**src/rtl/core_sequencer_if.sv**
```systemverilog
// rtl/core_sequencer_if.sv - fetch and data-memory handshake bundle for core_sequencer
interface core_seq_if #(
   parameter int unsigned PC_W = 16
);
   logic            if_req;
   logic [PC_W-1:0] if_addr;
   logic            if_ack;
   logic [15:0]     if_data;
   logic            dm_req;
   logic            dm_we;
   logic            dm_ack;

   modport master (
      output if_req, if_addr, dm_req, dm_we,
      input  if_ack, if_data, dm_ack
   );

   modport slave (
      input  if_req, if_addr, dm_req, dm_we,
      output if_ack, if_data, dm_ack
   );
endinterface

```
**src/rtl/core_sequencer.sv**
```systemverilog
// rtl/core_sequencer.sv - PC-driven multi-cycle instruction sequencer with ack-timeout fault
module core_sequencer #(
   parameter int unsigned     PC_W        = 16,
   parameter logic [PC_W-1:0] RESET_PC    = '0,
   parameter int unsigned     ACK_TIMEOUT = 15
) (
   input  logic            clk,
   input  logic            reset,
   input  logic            run,
   core_seq_if.master      bus,
   output logic [15:0]     instr,
   output logic            en_s,
   output logic            en_c,
   output logic [7:0]      en_reg,
   output logic [PC_W-1:0] pc,
   output logic            done,
   output logic            illegal,
   output logic            fault
);
   localparam int unsigned   TW         = $clog2(ACK_TIMEOUT + 1);
   localparam logic [TW-1:0] TIMER_LAST = TW'(ACK_TIMEOUT - 1);

   typedef enum logic [2:0] {
      S_IDLE, S_FETCH, S_DECODE, S_EXEC, S_MEM, S_WB, S_RETIRE, S_HALT
   } state_t;

   state_t          state_q, state_d;
   logic [PC_W-1:0] pc_q, pc_d;
   logic [15:0]     instr_q, instr_d;
   logic [TW-1:0]   timer_q, timer_d;
   logic            if_req_q, if_req_d;
   logic            en_s_q, en_s_d;
   logic            en_c_q, en_c_d;
   logic [7:0]      en_reg_q, en_reg_d;
   logic            dm_req_q, dm_req_d;
   logic            dm_we_q, dm_we_d;
   logic            done_q, done_d;
   logic            illegal_q, illegal_d;
   logic            fault_q, fault_d;
   logic            timed_out;

   // timer_q holds the number of already-expired wait cycles, so the last allowed cycle is ACK_TIMEOUT-1
   assign timed_out = (timer_q == TIMER_LAST);

   always_comb begin
      state_d   = state_q;
      pc_d      = pc_q;
      instr_d   = instr_q;
      timer_d   = '0;
      fault_d   = fault_q;
      if_req_d  = 1'b0;
      en_s_d    = 1'b0;
      en_c_d    = 1'b0;
      en_reg_d  = '0;
      dm_req_d  = 1'b0;
      dm_we_d   = 1'b0;
      done_d    = 1'b0;
      illegal_d = 1'b0;
      case (state_q)
         S_IDLE: begin
            if (run) begin
               state_d  = S_FETCH;
               if_req_d = 1'b1;
            end
         end
         S_FETCH: begin
            if (bus.if_ack) begin
               instr_d = bus.if_data;
               pc_d    = pc_q + PC_W'(1);
               state_d = S_DECODE;
               en_s_d  = 1'b1;
            end else if (timed_out) begin
               fault_d = 1'b1;
               state_d = S_HALT;
            end else begin
               if_req_d = 1'b1;
               timer_d  = timer_q + TW'(1);
            end
         end
         S_DECODE: begin
            case (instr_q[1:0])
               2'd2: begin
                  state_d   = S_RETIRE;
                  done_d    = 1'b1;
                  illegal_d = 1'b1;
               end
               2'd3: begin
                  state_d  = S_MEM;
                  dm_req_d = 1'b1;
                  dm_we_d  = instr_q[2];
               end
               default: begin
                  state_d = S_EXEC;
                  en_c_d  = 1'b1;
               end
            endcase
         end
         S_EXEC: begin
            state_d  = S_WB;
            en_reg_d = 8'd1 << instr_q[15:13];
         end
         S_WB: begin
            state_d = S_RETIRE;
            done_d  = 1'b1;
         end
         // Loads skip WB: the datapath writes Rx itself when dm_ack arrives
         S_MEM: begin
            if (bus.dm_ack) begin
               state_d = S_RETIRE;
               done_d  = 1'b1;
            end else if (timed_out) begin
               fault_d = 1'b1;
               state_d = S_HALT;
            end else begin
               dm_req_d = 1'b1;
               dm_we_d  = instr_q[2];
               timer_d  = timer_q + TW'(1);
            end
         end
         S_RETIRE: begin
            if (run) begin
               state_d  = S_FETCH;
               if_req_d = 1'b1;
            end else begin
               state_d = S_IDLE;
            end
         end
         S_HALT: begin
            state_d = S_HALT;
         end
         default: begin
            state_d = S_IDLE;
         end
      endcase
   end

   always_ff @(posedge clk or posedge reset) begin
      if (reset) begin
         state_q   <= S_IDLE;
         pc_q      <= RESET_PC;
         instr_q   <= '0;
         timer_q   <= '0;
         if_req_q  <= 1'b0;
         en_s_q    <= 1'b0;
         en_c_q    <= 1'b0;
         en_reg_q  <= '0;
         dm_req_q  <= 1'b0;
         dm_we_q   <= 1'b0;
         done_q    <= 1'b0;
         illegal_q <= 1'b0;
         fault_q   <= 1'b0;
      end else begin
         state_q   <= state_d;
         pc_q      <= pc_d;
         instr_q   <= instr_d;
         timer_q   <= timer_d;
         if_req_q  <= if_req_d;
         en_s_q    <= en_s_d;
         en_c_q    <= en_c_d;
         en_reg_q  <= en_reg_d;
         dm_req_q  <= dm_req_d;
         dm_we_q   <= dm_we_d;
         done_q    <= done_d;
         illegal_q <= illegal_d;
         fault_q   <= fault_d;
      end
   end

   assign bus.if_req  = if_req_q;
   assign bus.if_addr = pc_q;
   assign bus.dm_req  = dm_req_q;
   assign bus.dm_we   = dm_we_q;
   assign instr       = instr_q;
   assign en_s        = en_s_q;
   assign en_c        = en_c_q;
   assign en_reg      = en_reg_q;
   assign pc          = pc_q;
   assign done        = done_q;
   assign illegal     = illegal_q;
   assign fault       = fault_q;
endmodule
```
**src/flat_wrapper.sv**
```systemverilog
// flat-port wrapper written by rule: the top's interface ports become plain ports
module core_sequencer_flat 
#(
   parameter int unsigned     PC_W        = 16,
   parameter logic [PC_W-1:0] RESET_PC    = '0,
   parameter int unsigned     ACK_TIMEOUT = 15
)
  (clk, reset, run, instr, en_s, en_c, en_reg, pc, done, illegal, fault, bus_if_req, bus_if_addr, bus_dm_req, bus_dm_we, bus_if_ack, bus_if_data, bus_dm_ack);
  core_seq_if #(.PC_W(PC_W)) bus_i ();
  input  logic clk;
  input  logic reset;
  input  logic run;
  output logic [15:0] instr;
  output logic en_s;
  output logic en_c;
  output logic [7:0] en_reg;
  output logic [PC_W-1:0] pc;
  output logic done;
  output logic illegal;
  output logic fault;
  output wire logic [$bits(bus_i.if_req)-1:0] bus_if_req;
  output wire logic [$bits(bus_i.if_addr)-1:0] bus_if_addr;
  output wire logic [$bits(bus_i.dm_req)-1:0] bus_dm_req;
  output wire logic [$bits(bus_i.dm_we)-1:0] bus_dm_we;
  input wire logic [$bits(bus_i.if_ack)-1:0] bus_if_ack;
  input wire logic [$bits(bus_i.if_data)-1:0] bus_if_data;
  input wire logic [$bits(bus_i.dm_ack)-1:0] bus_dm_ack;
  assign bus_if_req = bus_i.if_req;
  assign bus_if_addr = bus_i.if_addr;
  assign bus_dm_req = bus_i.dm_req;
  assign bus_dm_we = bus_i.dm_we;
  assign bus_i.if_ack = bus_if_ack;
  assign bus_i.if_data = bus_if_data;
  assign bus_i.dm_ack = bus_dm_ack;
  core_sequencer #(.PC_W(PC_W), .RESET_PC(RESET_PC), .ACK_TIMEOUT(ACK_TIMEOUT)) u_core (.clk(clk), .reset(reset), .run(run), .bus(bus_i), .instr(instr), .en_s(en_s), .en_c(en_c), .en_reg(en_reg), .pc(pc), .done(done), .illegal(illegal), .fault(fault));
endmodule
```
**config.mk**
```make
export PLATFORM = asap7
export DESIGN_NAME = core_sequencer_flat
export DESIGN_NICKNAME = d
export VERILOG_FILES = /design/src/rtl/core_sequencer_if.sv /design/src/rtl/core_sequencer.sv /design/src/flat_wrapper.sv
export SDC_FILE = /design/constraint.sdc
export NUM_CORES = 1
export LEC_CHECK = 0
export ABC_AREA = 1
export BUFFER_PORTS_ARGS = -buffer_cell BUFx2_ASAP7_75t_R
export CAP_MARGIN = 20
export CORE_MARGIN = 1
export CORE_UTILIZATION = 41
export CORNER = WC
export CTS_CLUSTER_SIZE = 10
export DETAILED_ROUTE_END_ITERATION = 16
export PLACE_DENSITY = 0.72
export SKIP_CTS_REPAIR_TIMING = 1
export SYNTH_ARGS = -nofsm -noshare
export SYNTH_HDL_FRONTEND = slang
export SYNTH_SLANG_ARGS = --single-unit
```
**constraint.sdc**
```tcl
# times in ps, capacitances in fF
create_clock -name clk -period 490 [get_ports clk]
set_clock_uncertainty 15 [all_clocks]
set_input_delay 24.5 -clock clk [delete_from_list [all_inputs] [get_ports clk]]
set_output_delay 24.5 -clock clk [all_outputs]
set_load 3 [all_outputs]
```
After elaboration in Yosys (flattened, before gate mapping):

Index checks and enable logic that the tools add are counted.

* input port bits: 21
* output and inout port bits: 64
* bits in registers: 55
* word-level logic and storage cells: 70

* reduce and logical (&&, ||, !) cells: 6
* equality and inequality tests: 13
* add/subtract/negate cells: 2
* shift operators: 1
* muxes and demuxes: 35

Operators with widths (number)
* 3-bit case mux with 8 select lines: 1
* 1-bit two-way mux: 19
* 16-bit by 1-bit adder with 16-bit output, second input constant: 1
* 3-bit == test, second input constant: 4
* 3-bit two-way mux: 4
* 4-bit two-way mux: 3
* 8-bit two-way mux: 1
* 1-bit case mux with 2 select lines: 4
* 4-bit case mux with 2 select lines: 1
* 1-bit by 3-bit << shifter with 8-bit output, first input constant: 1
* 3-bit by 2-bit == test with 1-bit output, second input constant: 2
* 2-bit != test, second input constant: 3
* 3-bit case mux with 2 select lines: 1
* 4-bit by 1-bit adder with 4-bit output, second input constant: 1
* 2-bit == test, second input constant: 2
* 4-bit == test, second input constant: 1
* 2-bit OR reduction: 2
* 3-bit by 1-bit == test with 1-bit output, second input constant: 1
* 3-bit zero test: 1
* 1-bit case mux with 3 select lines: 1
* 3-bit AND reduction: 1
* 2-bit AND reduction: 1
* 2-bit nonzero test: 1

Longest topological paths before layout:

Gate-level depths: netlist of the first run.

* depth in word-level cells: 4
* gate-level depth with buffers: 7
* gate-level depth less buffers: 7

Worst setup path before layout of the first run:

Ideal clock, no wire load.

* path type: register -> register
* start point: reg u_core.state_q[2]
* end point: reg u_core.pc_q[15], in the netlist u_core.bus.if_addr[15]
* period minus slack after synthesis: 386.9 ps
* slack: 103.1 ps
* library setup time: 36.0 ps
* arrival time: 335.8 ps
* required time: 439.0 ps
* path buffers: 1
* cell stages (with the launch flop): 7
* path through: DFFASRHQNx1 > NAND2x2 > NOR3x2 > BUFx12f > NAND3x2 > NOR3x1 > NOR2x2

* cells in the longest elaborated chain, start to end: 2

RTL lines
* from (decl): RTL line core_sequencer.sv:27 `state_t state_q, state_d;`
* from (signal assigned): RTL line core_sequencer.sv:153 `state_q <= state_d;`
* 3-bit by 1-bit == test with 1-bit output: RTL line core_sequencer.sv:59 `case (state_q)`
* 2-bit AND reduction (no line)
* to (signal assigned): RTL line core_sequencer.sv:154 `pc_q <= pc_d;`
* to (decl): RTL line core_sequencer.sv:28 `logic [PC_W-1:0] pc_q, pc_d;`

No other way between the ends.
A chain may end at the register's enable or synchronous reset.

Worst setup path after layout of the first run:

* start point: reg u_core.state_q[1]
* end point: reg u_core.instr_q[4], in the netlist u_core.instr[4]

* cells in the longest elaborated chain, start to end: 2

RTL lines
* 3-bit by 1-bit == test with 1-bit output: RTL line core_sequencer.sv:59
* 2-bit AND reduction (no line)
* to (signal assigned): RTL line core_sequencer.sv:155 `instr_q <= instr_d;`
* to (decl): RTL line core_sequencer.sv:29 `logic [15:0] instr_q, instr_d;`

No other way between the ends.

==> results of run 1 <==
## cell families after synthesis
group	count (synthesis)	synth area share, %
other cells	1	0.107
buf+inv	87	11.8
compound gates	37	9.17
simple gates	91	23.1
xor+xnor	12	4.78
flops	55	51.0
## power groups by stage
stage	clock network, mW	logic [mW]	registers (mW)
2_1_floorplan	0	0.153	0.155
3_3_place_gp	0	0.191	0.158
3_5_place_dp	0	0.193	0.158
4_1_cts	0.0513	0.194	0.155
5_1_grt	0.0540	0.228	0.158
6_report	0.0508	0.217	0.156
## metrics by stage
stage,instances,cell area (µm²),setup WS (ps),power [mW],hold WS (ps)
global placement,476,49.9,60.1,0.349,45.9
detailed placement,476,49.9,50.9,0.351,46.1
finish,539,54.8,30.6,0.424,4.77
global route,539,54.8,21.9,0.440,2.54
CTS,483,50.7,38.6,0.400,-64.2
floorplan,337,43.2,103,0.308,18.9
## placed cells by master (no fill, tap or decap), drive strengths merged, types with 7 or more instances in the layout
master     synthesis  layout
TIEHI              1      55
DFFASRHQN         55      55
NAND2             13      13
AND3              16      16
XOR2              11      11
INV               66      66
NOR2              40      40
AO21              24      24
BUF               21     151
AOI21              7       7
AND2               8       8
## area by class of cell
class                           instances  share of cell area, %
Timing Repair Buffer                  144                   19.3
Sequential cell                        55                   38.1
Clock buffer                            7                   1.36
Tap cell                               72                   3.83
Tie cell                               55                   4.39
Multi-Input combinational cell        140                   27.6
Inverter                               66                   5.43
## worst min-delay path by stage
stage | start | endpoint | slack (ps) | cells past startpoint
2_1_floorplan | run | u_core.bus.if_req$_DFF_PP0_ | 19 | 1
3_3_place_gp | bus_if_data[6] | u_core.instr[6]$_DFFE_PP0P_ | 46 | 2
3_5_place_dp | bus_if_data[9] | u_core.instr[9]$_DFFE_PP0P_ | 46 | 2
4_1_cts | bus_if_data[8] | u_core.instr[8]$_DFFE_PP0P_ | -64 | 2
5_1_grt | bus_if_ack | u_core.state_q[0]$_DFFE_PP0P_ | 3 | 5
6_report | bus_if_ack | u_core.state_q[0]$_DFFE_PP0P_ | 5 | 5
## worst max-delay path: stages (launching register included)
cell and delay [ps]:
DFFASRHQNx1_ASAP7_75t_R 138, NAND2x2_ASAP7_75t_R 52, NOR3x2_ASAP7_75t_R 48, BUFx5_ASAP7_75t_R 85, NOR2x1_ASAP7_75t_R 28, AO21x1_ASAP7_75t_R 30
BUFx2_ASAP7_75t_R 27
## layer usage
layer	GRT usage [%]	wire, µm	up-vias
M2	13.3	276	1562
M7	0	0	-
M1	-	-	1139
M3	12.5	397	146
M4	2.91	71	41
M6	0	0	0
M5	1.71	26	0
==> impl_results.rst, run 1 <==
.. list-table::
   :header-rows: 1

   * - Metric
     - Value
   * - Initial core utilization
     - 42.3%
   * - Maximum buffer depth of the clock tree
     - 2
   * - Element type at the critical path end
     - register
   * - Area growth syn-to-layout
     - 34.0%
   * - Proportion of layout cells with a drive suffix above 1
     - 40.0%
   * - Detailed router's first-iteration violation count
     - between 70 and 80
   * - Overflow after GRT
     - 0
   * - Reported net switching power
     - 174 µW
   * - Yosys warning total
     - 1
   * - Number of global-route vias before repair
     - 2613
   * - Worst slew slack as a fraction of its limit
     - 22.4%
   * - Buffer cell driving the clock tree root
     - BUFx2_ASAP7_75t_R
   * - Chip Width
     - 12.0 µm
   * - Top-area cell type share of the netlist area
     - about half
   * - Last element of the critical path
     - u_core.instr[4]$_DFFE_PP0P_
   * - Filler Cells Inserted
     - 522
   * - Core Rows
     - 36
   * - Distinct cell type count after synthesis
     - 35
   * - Switching Share
     - around 41%
   * - HPWL after detailed placement
     - 572 µm
   * - Number of iterations in the first detailed-routing pass
     - 3
   * - Number of pins with negative max-slew slack in the final report
     - 0
   * - Peak VDD IR
     - 2.92 mV
   * - Final estimated routing congestion in global placement
     - 0.532
   * - Worst hold path class
     - primary input to register
   * - CTS Sinks
     - 55
   * - Number of instances in the synthesized netlist
     - roughly 280
   * - Cell Area, Synth
     - 40.9 µm²
   * - Primary FF master, synth
     - DFFASRHQNx1_ASAP7_75t_R
   * - Critical path peak fanout
     - 38
   * - Wire length of the first global-routing pass
     - 1.19 mm
   * - Critical Path Source
     - u_core.state_q[1]$_DFFE_PP0P_
   * - Library cell with the highest instance count after synthesis
     - INVx1_ASAP7_75t_R
   * - Final number of setup-violating endpoints
     - 0
   * - Antenna diode count
     - 0
   * - Sequential area share after synthesis
     - 51.0%
   * - Number of nets in the layout
     - 488
   * - Final worst-path cycle share
     - a little over nine tenths
   * - Main area contributors after synthesis
     - DFFASRHQNx1_ASAP7_75t_R, NOR2x1_ASAP7_75t_R, INVx1_ASAP7_75t_R, AO21x1_ASAP7_75t_R, XOR2x2_ASAP7_75t_R
   * - Worst reg2reg path depth
     - 6
   * - Final Hold Viols
     - 0
   * - Required time of the worst setup path
     - 535 ps
   * - Total number of vias
     - 2888
   * - Endpoint of the worst-slack reg-to-reg timing path
     - u_core.instr[4]$_DFFE_PP0P_
   * - Detailed Route WL
     - 771 µm
   * - Slew at the pin with the worst max-slew slack
     - roughly 250 ps
   * - Start-to-end type of the worst setup path
     - register to register
   * - Die Area
     - ~140 µm²
   * - Via density
     - ~5.4
   * - Cell Int Power
     - 249 µW
   * - Clock network fraction of design power
     - 12.0%
   * - Total of max-cap violations
     - 0
   * - Synth async-reset ratio
     - 100%
   * - Cell area power density
     - 7740 mW/mm²
   * - Status
     - finished clean
   * - Slack of the worst reg-to-reg path
     - just over 30 ps
   * - Lkg Pwr
     - ~530 nW
   * - List of most frequent post-synthesis cells
     - INVx1_ASAP7_75t_R, DFFASRHQNx1_ASAP7_75t_R, NOR2x1_ASAP7_75t_R, AO21x1_ASAP7_75t_R, BUFx2_ASAP7_75t_R
   * - Minimum clock period after layout
     - 459 ps
   * - I/O Pins
     - 85
   * - DIE HEIGHT
     - 12.0 µm
   * - DRC violations left
     - 0
   * - Remaining antenna violation count
     - 0
   * - H-tree depth reported by CTS
     - 2
   * - Logic gate share of total power
     - 51.3%
   * - Worst flop-to-flop path startpoint
     - u_core.state_q[1]$_DFFE_PP0P_
   * - Pin count of the biggest net entering global routing
     - 56
   * - Type of origin of the critical path
     - register
   * - Mean instance size in the synthesized netlist
     - between 0.1 and 0.15 µm²
   * - TritonCTS buffer count
     - 5
   * - Worst-skew pair later-pin latency
     - 87 ps
   * - Aggregate negative setup slack
     - 0 ps
   * - Port Buf Inserts
     - 84
   * - Number of storage elements in the synthesis netlist
     - 55
   * - Sequential standard cell area
     - 20.8 µm²
   * - CORE AREA
     - 96.6 µm²
   * - Clock-pin transition on the worst setup and hold timing paths
     - 72 ps
   * - Upper clock frequency limit
     - 2180 MHz
   * - Cell accounting for the most synthesized area
     - DFFASRHQNx1_ASAP7_75t_R
   * - Final design utilization
     - between 50% and 60%
   * - Unrepaired setup endpoints after global routing
     - false
   * - Clock tree from TritonCTS
     - built
   * - Area of the multi-input gates
     - about 15 µm²
   * - Global-route total usage across every layer
     - 6.21%
   * - Reg power frac
     - 36.7%
   * - CP arrival
     - 504 ps
   * - Average wire length per cell after detail routing
     - about 1.4 µm
Note: power is estimated with default switching activity, not from simulation.
==> inputs of run 2 (changes only) <==
--- a/config.mk
+++ b/config.mk
@@ -13,6 +13,8 @@
 export CORNER = WC
 export CTS_CLUSTER_SIZE = 10
 export DETAILED_ROUTE_END_ITERATION = 16
+export GPL_ROUTABILITY_DRIVEN = 1
+export MAX_ROUTING_LAYER = M5
 export PLACE_DENSITY = 0.72
 export SKIP_CTS_REPAIR_TIMING = 1
 export SYNTH_ARGS = -nofsm -noshare
==> constraint.sdc (replaced) <==
# times in ps, capacitances in fF
create_clock -name clk -period 490 [get_ports clk]
set_clock_uncertainty 15 [all_clocks]
set_input_delay 24.5 -clock clk [delete_from_list [all_inputs] [get_ports clk]]
set_output_delay 24.5 -clock clk [all_outputs]
set_load 2 [all_outputs]
==> run 2 against run 1 <==
Critical path depth is the same. Flip-flop and latch count stayed put. Hold slack worse by 4.6 ps. Utilization increased by 0.33 points. Critical path type unchanged. Non-clock buffer count rose by 3. Combinational power shrank 6%. Maximum frequency decreased by 0.73%. Count of clock-buffer cells in the layout did not move. Wire length shrank 2.6%.
==> impl_results.rst, run 2 (synthesis results as in run 1) <==
.. list-table::
   :header-rows: 1

   * - Metric
     - Value
   * - Detailed router's first-iteration violation count
     - 62 (-14%)
   * - Final number of setup-violating endpoints
     - 0 (unchanged)
   * - Worst slew slack as a fraction of its limit
     - 47.1% (+25 points)
   * - Number of pins with negative max-slew slack in the final report
     - 0 (unchanged)
   * - Peak VDD IR
     - 2.62 mV (-10%)
   * - Die Area
     - 144 µm² (unchanged)
   * - Endpoint of the worst-slack reg-to-reg timing path
     - u_core.instr[6]$_DFFE_PP0P_
   * - Total of max-cap violations
     - 0 (unchanged)
   * - Highest-count cells in the layout ignoring fill and taps
     - BUFx2_ASAP7_75t_R, INVx1_ASAP7_75t_R, DFFASRHQNx1_ASAP7_75t_R, TIEHIx1_ASAP7_75t_R, NOR2x1_ASAP7_75t_R
   * - Min-Delay Startpoint
     - bus_if_ack
   * - Number of global-route vias before repair
     - 2534 (-3.0%)
   * - Number of nets in the layout
     - 491 (+0.61%)
   * - Worst-skew pair later-pin latency
     - 90 ps (+3 ps)
   * - Critical path peak fanout
     - 22 (-42%)
   * - I/O Pins
     - 85 (unchanged)
   * - Total number of vias
     - 2835 (-1.8%)
   * - Number of cells in the finished layout apart from fillers
     - 543 (+0.74%)
   * - Aggregate negative setup slack
     - 0 ps (unchanged)
   * - Proportion of layout cells with a drive suffix above 1
     - 40.6% (+0.51 points)
   * - Average wire length per cell after detail routing
     - 1.38 µm (-3.3%)
   * - Logic gate share of total power
     - 49.1% (-2.2 points)
   * - Core Rows
     - 36 (unchanged)
   * - Detailed Route WL
     - 751 µm (-2.6%)
   * - Final design utilization
     - 57.0% (+0.33 points)
   * - Final worst-path cycle share
     - 94.4% (+0.69 points)
   * - Routed length on M2
     - 284 µm (+2.9%)
   * - Start-to-end type of the worst setup path
     - register to register
   * - CP arrival
     - 513 ps (+9 ps)
   * - Most common cell after layout, fill and taps aside
     - BUFx2_ASAP7_75t_R
   * - Cell area power density
     - 7550 mW/mm² (-2.5%)
   * - Overflow after GRT
     - 0 (unchanged)
   * - DR WL M3
     - 374 µm (-5.8%)
   * - Initial core utilization
     - 42.3% (unchanged)
   * - Routed length on M4
     - 68 µm (-4.2%)
   * - Slew at the pin with the worst max-slew slack
     - 169 ps (-79.0 ps)
   * - Buffer cell driving the clock tree root
     - BUFx2_ASAP7_75t_R
   * - Via density
     - 5.22 (-2.6%)
   * - DIE HEIGHT
     - 12.0 µm (unchanged)
   * - Worst path most repeated cell
     - BUFx2_ASAP7_75t_R
   * - Type of origin of the critical path
     - register
   * - Status
     - finished clean
   * - Unrepaired setup endpoints after global routing
     - false
   * - Number of iterations in the first detailed-routing pass
     - 4 (+1)
   * - Worst hold path class
     - primary input to register
   * - Clock-pin transition on the worst setup and hold timing paths
     - 77 ps (+5 ps)
   * - Clock tree from TritonCTS
     - built
   * - Critical Path, Cell by Cell
     - NAND2x2 -> NOR3x2 -> BUFx2 -> NOR2x1 -> AO21x1 -> BUFx2
   * - Element type at the critical path end
     - register
   * - Filler Cells Inserted
     - 529 (+1.3%)
   * - Last element of the critical path
     - u_core.instr[6]$_DFFE_PP0P_
   * - Number of placed cells counting well taps
     - 477 (+0.21%)
   * - TritonCTS buffer count
     - 5 (unchanged)
   * - Worst reg2reg path depth
     - 6 (unchanged)
   * - Reg power frac
     - 37.4% (+0.7 points)
   * - Chip Width
     - 12.0 µm (unchanged)
   * - Port Buf Inserts
     - 84 (unchanged)
   * - Reported net switching power
     - 164 µW (-6.1%)
   * - DRC violations left
     - 0 (unchanged)
   * - HPWL after detailed placement
     - 578 µm (+1.0%)
   * - Minimum clock period after layout
     - 463 ps (+3.38 ps)
   * - Maximum buffer depth of the clock tree
     - 2 (unchanged)
   * - Largest stage delay, worst path
     - 139 ps (about the same)
   * - Library cell contributing the largest single delay on the critical path
     - DFFASRHQNx1_ASAP7_75t_R
   * - Global-route total usage across every layer
     - 8.06% (+1.8 points)
   * - Switching Share
     - 39.4% (-1.8 points)
   * - Cell Int Power
     - 251 µW (+1.0%)
   * - Pin count of the biggest net entering global routing
     - 38 (-32%)
   * - Final Hold Viols
     - 0 (unchanged)
   * - Remaining antenna violation count
     - 0 (unchanged)
   * - Area growth syn-to-layout
     - 34.8%
   * - Clock network fraction of design power
     - 13.6% (+1.6 points)
   * - Antenna diode count
     - 0 (unchanged)
   * - Lkg Pwr
     - 538 nW (+0.79%)
   * - Required time of the worst setup path
     - 540 ps (+5 ps)
   * - Critical Path Source
     - u_core.state_q[1]$_DFFE_PP0P_
   * - Slack of the worst reg-to-reg path
     - 27 ps (-3 ps)
   * - Upper clock frequency limit
     - 2160 MHz (-0.73%)
   * - CTS Sinks
     - 55 (unchanged)
   * - CORE AREA
     - 96.6 µm² (unchanged)
   * - Wire length of the first global-routing pass
     - 1.18 mm (-1.3%)
   * - H-tree depth reported by CTS
     - 2 (unchanged)
   * - Final estimated routing congestion in global placement
     - 0.577 (+8.4%)
   * - Worst flop-to-flop path startpoint
     - u_core.state_q[1]$_DFFE_PP0P_
run 2: cell count changes in the layout (fill, tap and decap cells not counted):
cell                before  now
BUFx2_ASAP7_75t_R      147  151
BUFx10_ASAP7_75t_R       1    2
BUFx5_ASAP7_75t_R        1    0
BUFx8_ASAP7_75t_R        1    0
INVx6_ASAP7_75t_R        0    1
run 2: power by group through the flow:
stage          logic [mW]  clock network (mW)  registers (mW)
6_report            0.204              0.0563           0.155
2_1_floorplan       0.140                   0           0.155
3_3_place_gp        0.178                   0           0.158
5_1_grt             0.216              0.0598           0.158
4_1_cts             0.181              0.0575           0.156
3_5_place_dp        0.181                   0           0.158
run 2: area by class of cell:
type	instances	area, µm²	area share [%]
tap	72	2.10	3.81
clock inverter	1	0.117	0.212
clock buffer	7	0.773	1.40
sequential	55	20.8	37.9
timing repair buffer	147	10.7	19.5
multi-input combinational	140	15.1	27.5
inverter	66	2.97	5.40
tie	55	2.41	4.37
run 2: routing by layer:
layer | global-route usage (%) | vias to the layer above | part of all wire, %
M5 | 1.60 | 0 | 3.2
M7 | - | - | 0
M3 | 12.3 | 145 | 50
M6 | - | 0 | 0
M4 | 2.28 | 41 | 9.1
M1 | - | 1146 | -
M2 | 14.1 | 1503 | 38
run 2: stage by stage:
stage	setup WS (ps)	total power, mW	hold WS [ps]	area (µm²)
after detailed placement	54.0	0.339	46.3	50.0
final	27.2	0.416	0.168	55.1
after floorplan	104	0.295	18.9	43.2
after global placement	60.4	0.336	45.8	50.0
after CTS	40.2	0.394	-70.4	50.9
after global routing	11.7	0.434	1.54	55.1
run 2: worst max-delay path: cells and delay by family (launching register included):
| kind | cells | cell delay (ps) |
|---|---|---|
| compound gates | 1 | 30 |
| buf+inv | 2 | 118 |
| flops | 1 | 139 |
| simple gates | 3 | 131 |
run 2: worst min path at each step:
stage,endpoint,depth (start not counted),slack (ps)
floorplan,u_core.bus.if_req$_DFF_PP0_,1,19
global placement,u_core.instr[5]$_DFFE_PP0P_,2,46
detailed placement,u_core.instr[7]$_DFFE_PP0P_,2,46
CTS,u_core.instr[6]$_DFFE_PP0P_,2,-70
global route,u_core.state_q[0]$_DFFE_PP0P_,5,2
finish,u_core.state_q[0]$_DFFE_PP0P_,5,0.2
==> inputs of run 3 (changes only) <==
--- a/config.mk
+++ b/config.mk
@@ -8,6 +8,7 @@
 export ABC_AREA = 1
 export BUFFER_PORTS_ARGS = -buffer_cell BUFx2_ASAP7_75t_R
 export CAP_MARGIN = 20
+export CORE_ASPECT_RATIO = 2
 export CORE_MARGIN = 1
 export CORE_UTILIZATION = 41
 export CORNER = WC
==> run 3 against run 2 <==
Maximum frequency fell by 1.9%. Non-clock buffer count fell by 9. Wire length rose by 2.0%. Via count fell by 0.56%. Combinational power fell by 3%. Global-route usage rose by 0.24 points. First-iteration DRC count fell by 50%. Sequential power barely moved. Hold slack improved by 2.5 ps. Critical path type unchanged. Critical endpoint is now u_core.instr[1]$_DFFE_PP0P_.
==> impl_results.rst, run 3 (synthesis results as in run 1) <==
.. list-table::
   :header-rows: 1

   * - Metric
     - Value
   * - Endpoint of the worst-slack reg-to-reg timing path
     - u_core.instr[1]$_DFFE_PP0P_
   * - Reg power frac
     - 38.0% (+0.6 points)
   * - Start-to-end type of the worst setup path
     - register to register
   * - Total number of vias
     - 2819 (-0.56%)
   * - Pin count of the biggest net entering global routing
     - 56 (+47%)
   * - TritonCTS buffer count
     - 5 (unchanged)
   * - Number of nets in the layout
     - 482 (-1.8%)
   * - M4 demand-to-capacity share in global routing
     - 2.42% (+0.14 points)
   * - Maximum buffer depth of the clock tree
     - 2 (unchanged)
   * - Most common cell after layout, fill and taps aside
     - BUFx2_ASAP7_75t_R
   * - Filler Cells Inserted
     - 529 (unchanged)
   * - Slew at the pin with the worst max-slew slack
     - 250 ps (+81.0 ps)
   * - Aggregate negative setup slack
     - 0 ps (unchanged)
   * - Final worst-path cycle share
     - 96.2% (+1.8 points)
   * - Cell Int Power
     - 250 µW (-0.52%)
   * - Layer with the highest usage
     - M3
   * - Remaining antenna violation count
     - 0 (unchanged)
   * - Detailed Route WL
     - 766 µm (+2.0%)
   * - Port Buf Inserts
     - 84 (unchanged)
   * - CORE AREA
     - 96.7 µm² (about the same)
   * - Via density
     - 5.00 (-4.3%)
   * - Wire length of the first global-routing pass
     - 1.16 mm (-1.3%)
   * - I/O Pins
     - 85 (unchanged)
   * - CTS Sinks
     - 55 (unchanged)
   * - Element type at the critical path end
     - register
   * - Clock tree from TritonCTS
     - built
   * - Logic gate share of total power
     - 48.0% (-1.1 points)
   * - Clock-pin transition on the worst setup and hold timing paths
     - 44 ps (-33 ps)
   * - Initial core utilization
     - 42.3% (about the same)
   * - Area of the multi-input gates
     - 15.1 µm² (unchanged)
   * - Final number of setup-violating endpoints
     - 0 (unchanged)
   * - Number of iterations in the first detailed-routing pass
     - 2 (-2)
   * - Overflow after GRT
     - 0 (unchanged)
   * - Minimum clock period after layout
     - 472 ps (+8.75 ps)
   * - DRC violations left
     - 0 (unchanged)
   * - Final Hold Viols
     - 0 (unchanged)
   * - Critical path peak fanout
     - 31 (+41%)
   * - H-tree depth reported by CTS
     - 2 (unchanged)
   * - Worst hold path class
     - primary input to async pin
   * - Number of global-route vias before repair
     - 2535 (+0.039%)
   * - Number of cells in the finished layout apart from fillers
     - 564 (+3.9%)
   * - Worst-skew pair later-pin latency
     - 86 ps (-4 ps)
   * - Chip Width
     - 9.06 µm (-24%)
   * - Peak VDD IR
     - 2.10 mV (-20%)
   * - Status
     - finished clean
   * - Area growth syn-to-layout
     - 35.6%
   * - Buffer cell driving the clock tree root
     - BUFx4_ASAP7_75t_R
   * - Required time of the worst setup path
     - 532 ps (-8 ps)
   * - Die Area
     - 146 µm² (+1.7%)
   * - Antenna diode count
     - 0 (unchanged)
   * - Slack of the worst reg-to-reg path
     - 18 ps (-9 ps)
   * - Global routing M3 resource utilization
     - 14.1% (+1.8 points)
   * - Total of max-cap violations
     - 0 (unchanged)
   * - Upper clock frequency limit
     - 2120 MHz (-1.9%)
   * - CP arrival
     - 514 ps (about the same)
   * - Proportion of layout cells with a drive suffix above 1
     - 39.4% (-1.2 points)
   * - Number of placed cells counting well taps
     - 505 (+5.9%)
   * - Highest-count cells in the layout ignoring fill and taps
     - BUFx2_ASAP7_75t_R, INVx1_ASAP7_75t_R, DFFASRHQNx1_ASAP7_75t_R, TIEHIx1_ASAP7_75t_R, NOR2x1_ASAP7_75t_R
   * - Global-route total usage across every layer
     - 8.30% (+0.24 points)
   * - Worst slew slack as a fraction of its limit
     - 21.8% (-25 points)
   * - HPWL after detailed placement
     - 578 µm (about the same)
   * - DIE HEIGHT
     - 16.1 µm (+35%)
   * - Core Rows
     - 51 (+42%)
   * - Clock network fraction of design power
     - 14.0% (+0.4 points)
   * - Worst flop-to-flop path startpoint
     - u_core.state_q[1]$_DFFE_PP0P_
   * - Grt M2 use
     - 11.4% (-2.7 points)
   * - Sequential standard cell area
     - 20.8 µm² (unchanged)
   * - Final estimated routing congestion in global placement
     - 0.570 (-1.3%)
   * - Lkg Pwr
     - 531 nW (-1.4%)
   * - Average wire length per cell after detail routing
     - 1.36 µm (-1.8%)
   * - Number of pins with negative max-slew slack in the final report
     - 0 (unchanged)
   * - Worst reg2reg path depth
     - 6 (unchanged)
   * - Type of origin of the critical path
     - register
   * - Cell area power density
     - 7420 mW/mm² (-1.7%)
   * - Switching Share
     - 39.0% (-0.39 points)
   * - Reported net switching power
     - 160 µW (-2.1%)
   * - Detailed router's first-iteration violation count
     - 31 (-50%)
[run 3: critical path, cell delays in order, from the launching register on]
cell                     delay, ps
DFFASRHQNx1_ASAP7_75t_R        132
NAND2x2_ASAP7_75t_R             53
NOR3x2_ASAP7_75t_R              67
BUFx5_ASAP7_75t_R               91
NOR2x1_ASAP7_75t_R              23
AO21x1_ASAP7_75t_R              27
BUFx2_ASAP7_75t_R               26
[run 3: area by class of cell]
cell class / count / share of cell area [%]
repair buffers: 138 / 18.2
tie cells: 55 / 4.34
flip-flops and latches: 55 / 37.6
inverters: 66 / 5.40
well taps: 102 / 5.37
clock buffers: 8 / 1.68
multi-input cells: 140 / 27.3
[run 3: power by group through the flow]
| stage | Sequential (mW) | Clock, mW | Combinational, mW |
|---|---|---|---|
| finish | 0.156 | 0.0574 | 0.197 |
| floorplan | 0.155 | 0 | 0.140 |
| detailed placement | 0.159 | 0 | 0.180 |
| global placement | 0.159 | 0 | 0.178 |
| global route | 0.158 | 0.0615 | 0.208 |
| CTS | 0.156 | 0.0586 | 0.180 |
[run 3: worst max-delay path by stage]
stage	slack (ps)	depth (start not counted)	end	from
after global placement	57	4	u_core.bus.if_addr[0]$_DFFE_PP0P_	u_core.state_q[1]$_DFFE_PP0P_
after floorplan	104	6	u_core.bus.if_addr[15]$_DFFE_PP0P_	u_core.state_q[2]$_DFFE_PP0P_
after detailed placement	47	4	u_core.bus.if_addr[0]$_DFFE_PP0P_	u_core.state_q[1]$_DFFE_PP0P_
after global routing	-0.08	6	u_core.instr[11]$_DFFE_PP0P_	u_core.state_q[1]$_DFFE_PP0P_
after CTS	40	4	u_core.bus.if_addr[0]$_DFFE_PP0P_	u_core.state_q[1]$_DFFE_PP0P_
final	18	6	u_core.instr[1]$_DFFE_PP0P_	u_core.state_q[1]$_DFFE_PP0P_
[run 3: layer usage]
| layer | share of wire (%) | wire length (µm) |
|---|---|---|
| M3 | 57 | 439 |
| M2 | 30 | 230 |
| M7 | 0 | 0 |
| M6 | 0 | 0 |
| M4 | 7.0 | 54 |
| M5 | 5.5 | 42 |
[run 3: per-stage QoR]
| stage | setup WS, ps | power, mW | area [µm²] | hold slack, ps | utilization (%) |
|---|---|---|---|---|---|
| finish | 18.5 | 0.411 | 55.4 | 2.69 | 57.3 |
| global route | -0.0800 | 0.428 | 55.4 | 1.02 | 57.3 |
| CTS | 40.4 | 0.395 | 51.7 | -54.3 | 53.5 |
| detailed placement | 46.7 | 0.339 | 50.7 | 45.9 | 52.5 |
| global placement | 56.5 | 0.336 | 50.7 | 45.5 | 52.5 |
| floorplan | 104 | 0.295 | 43.2 | 18.9 | - |
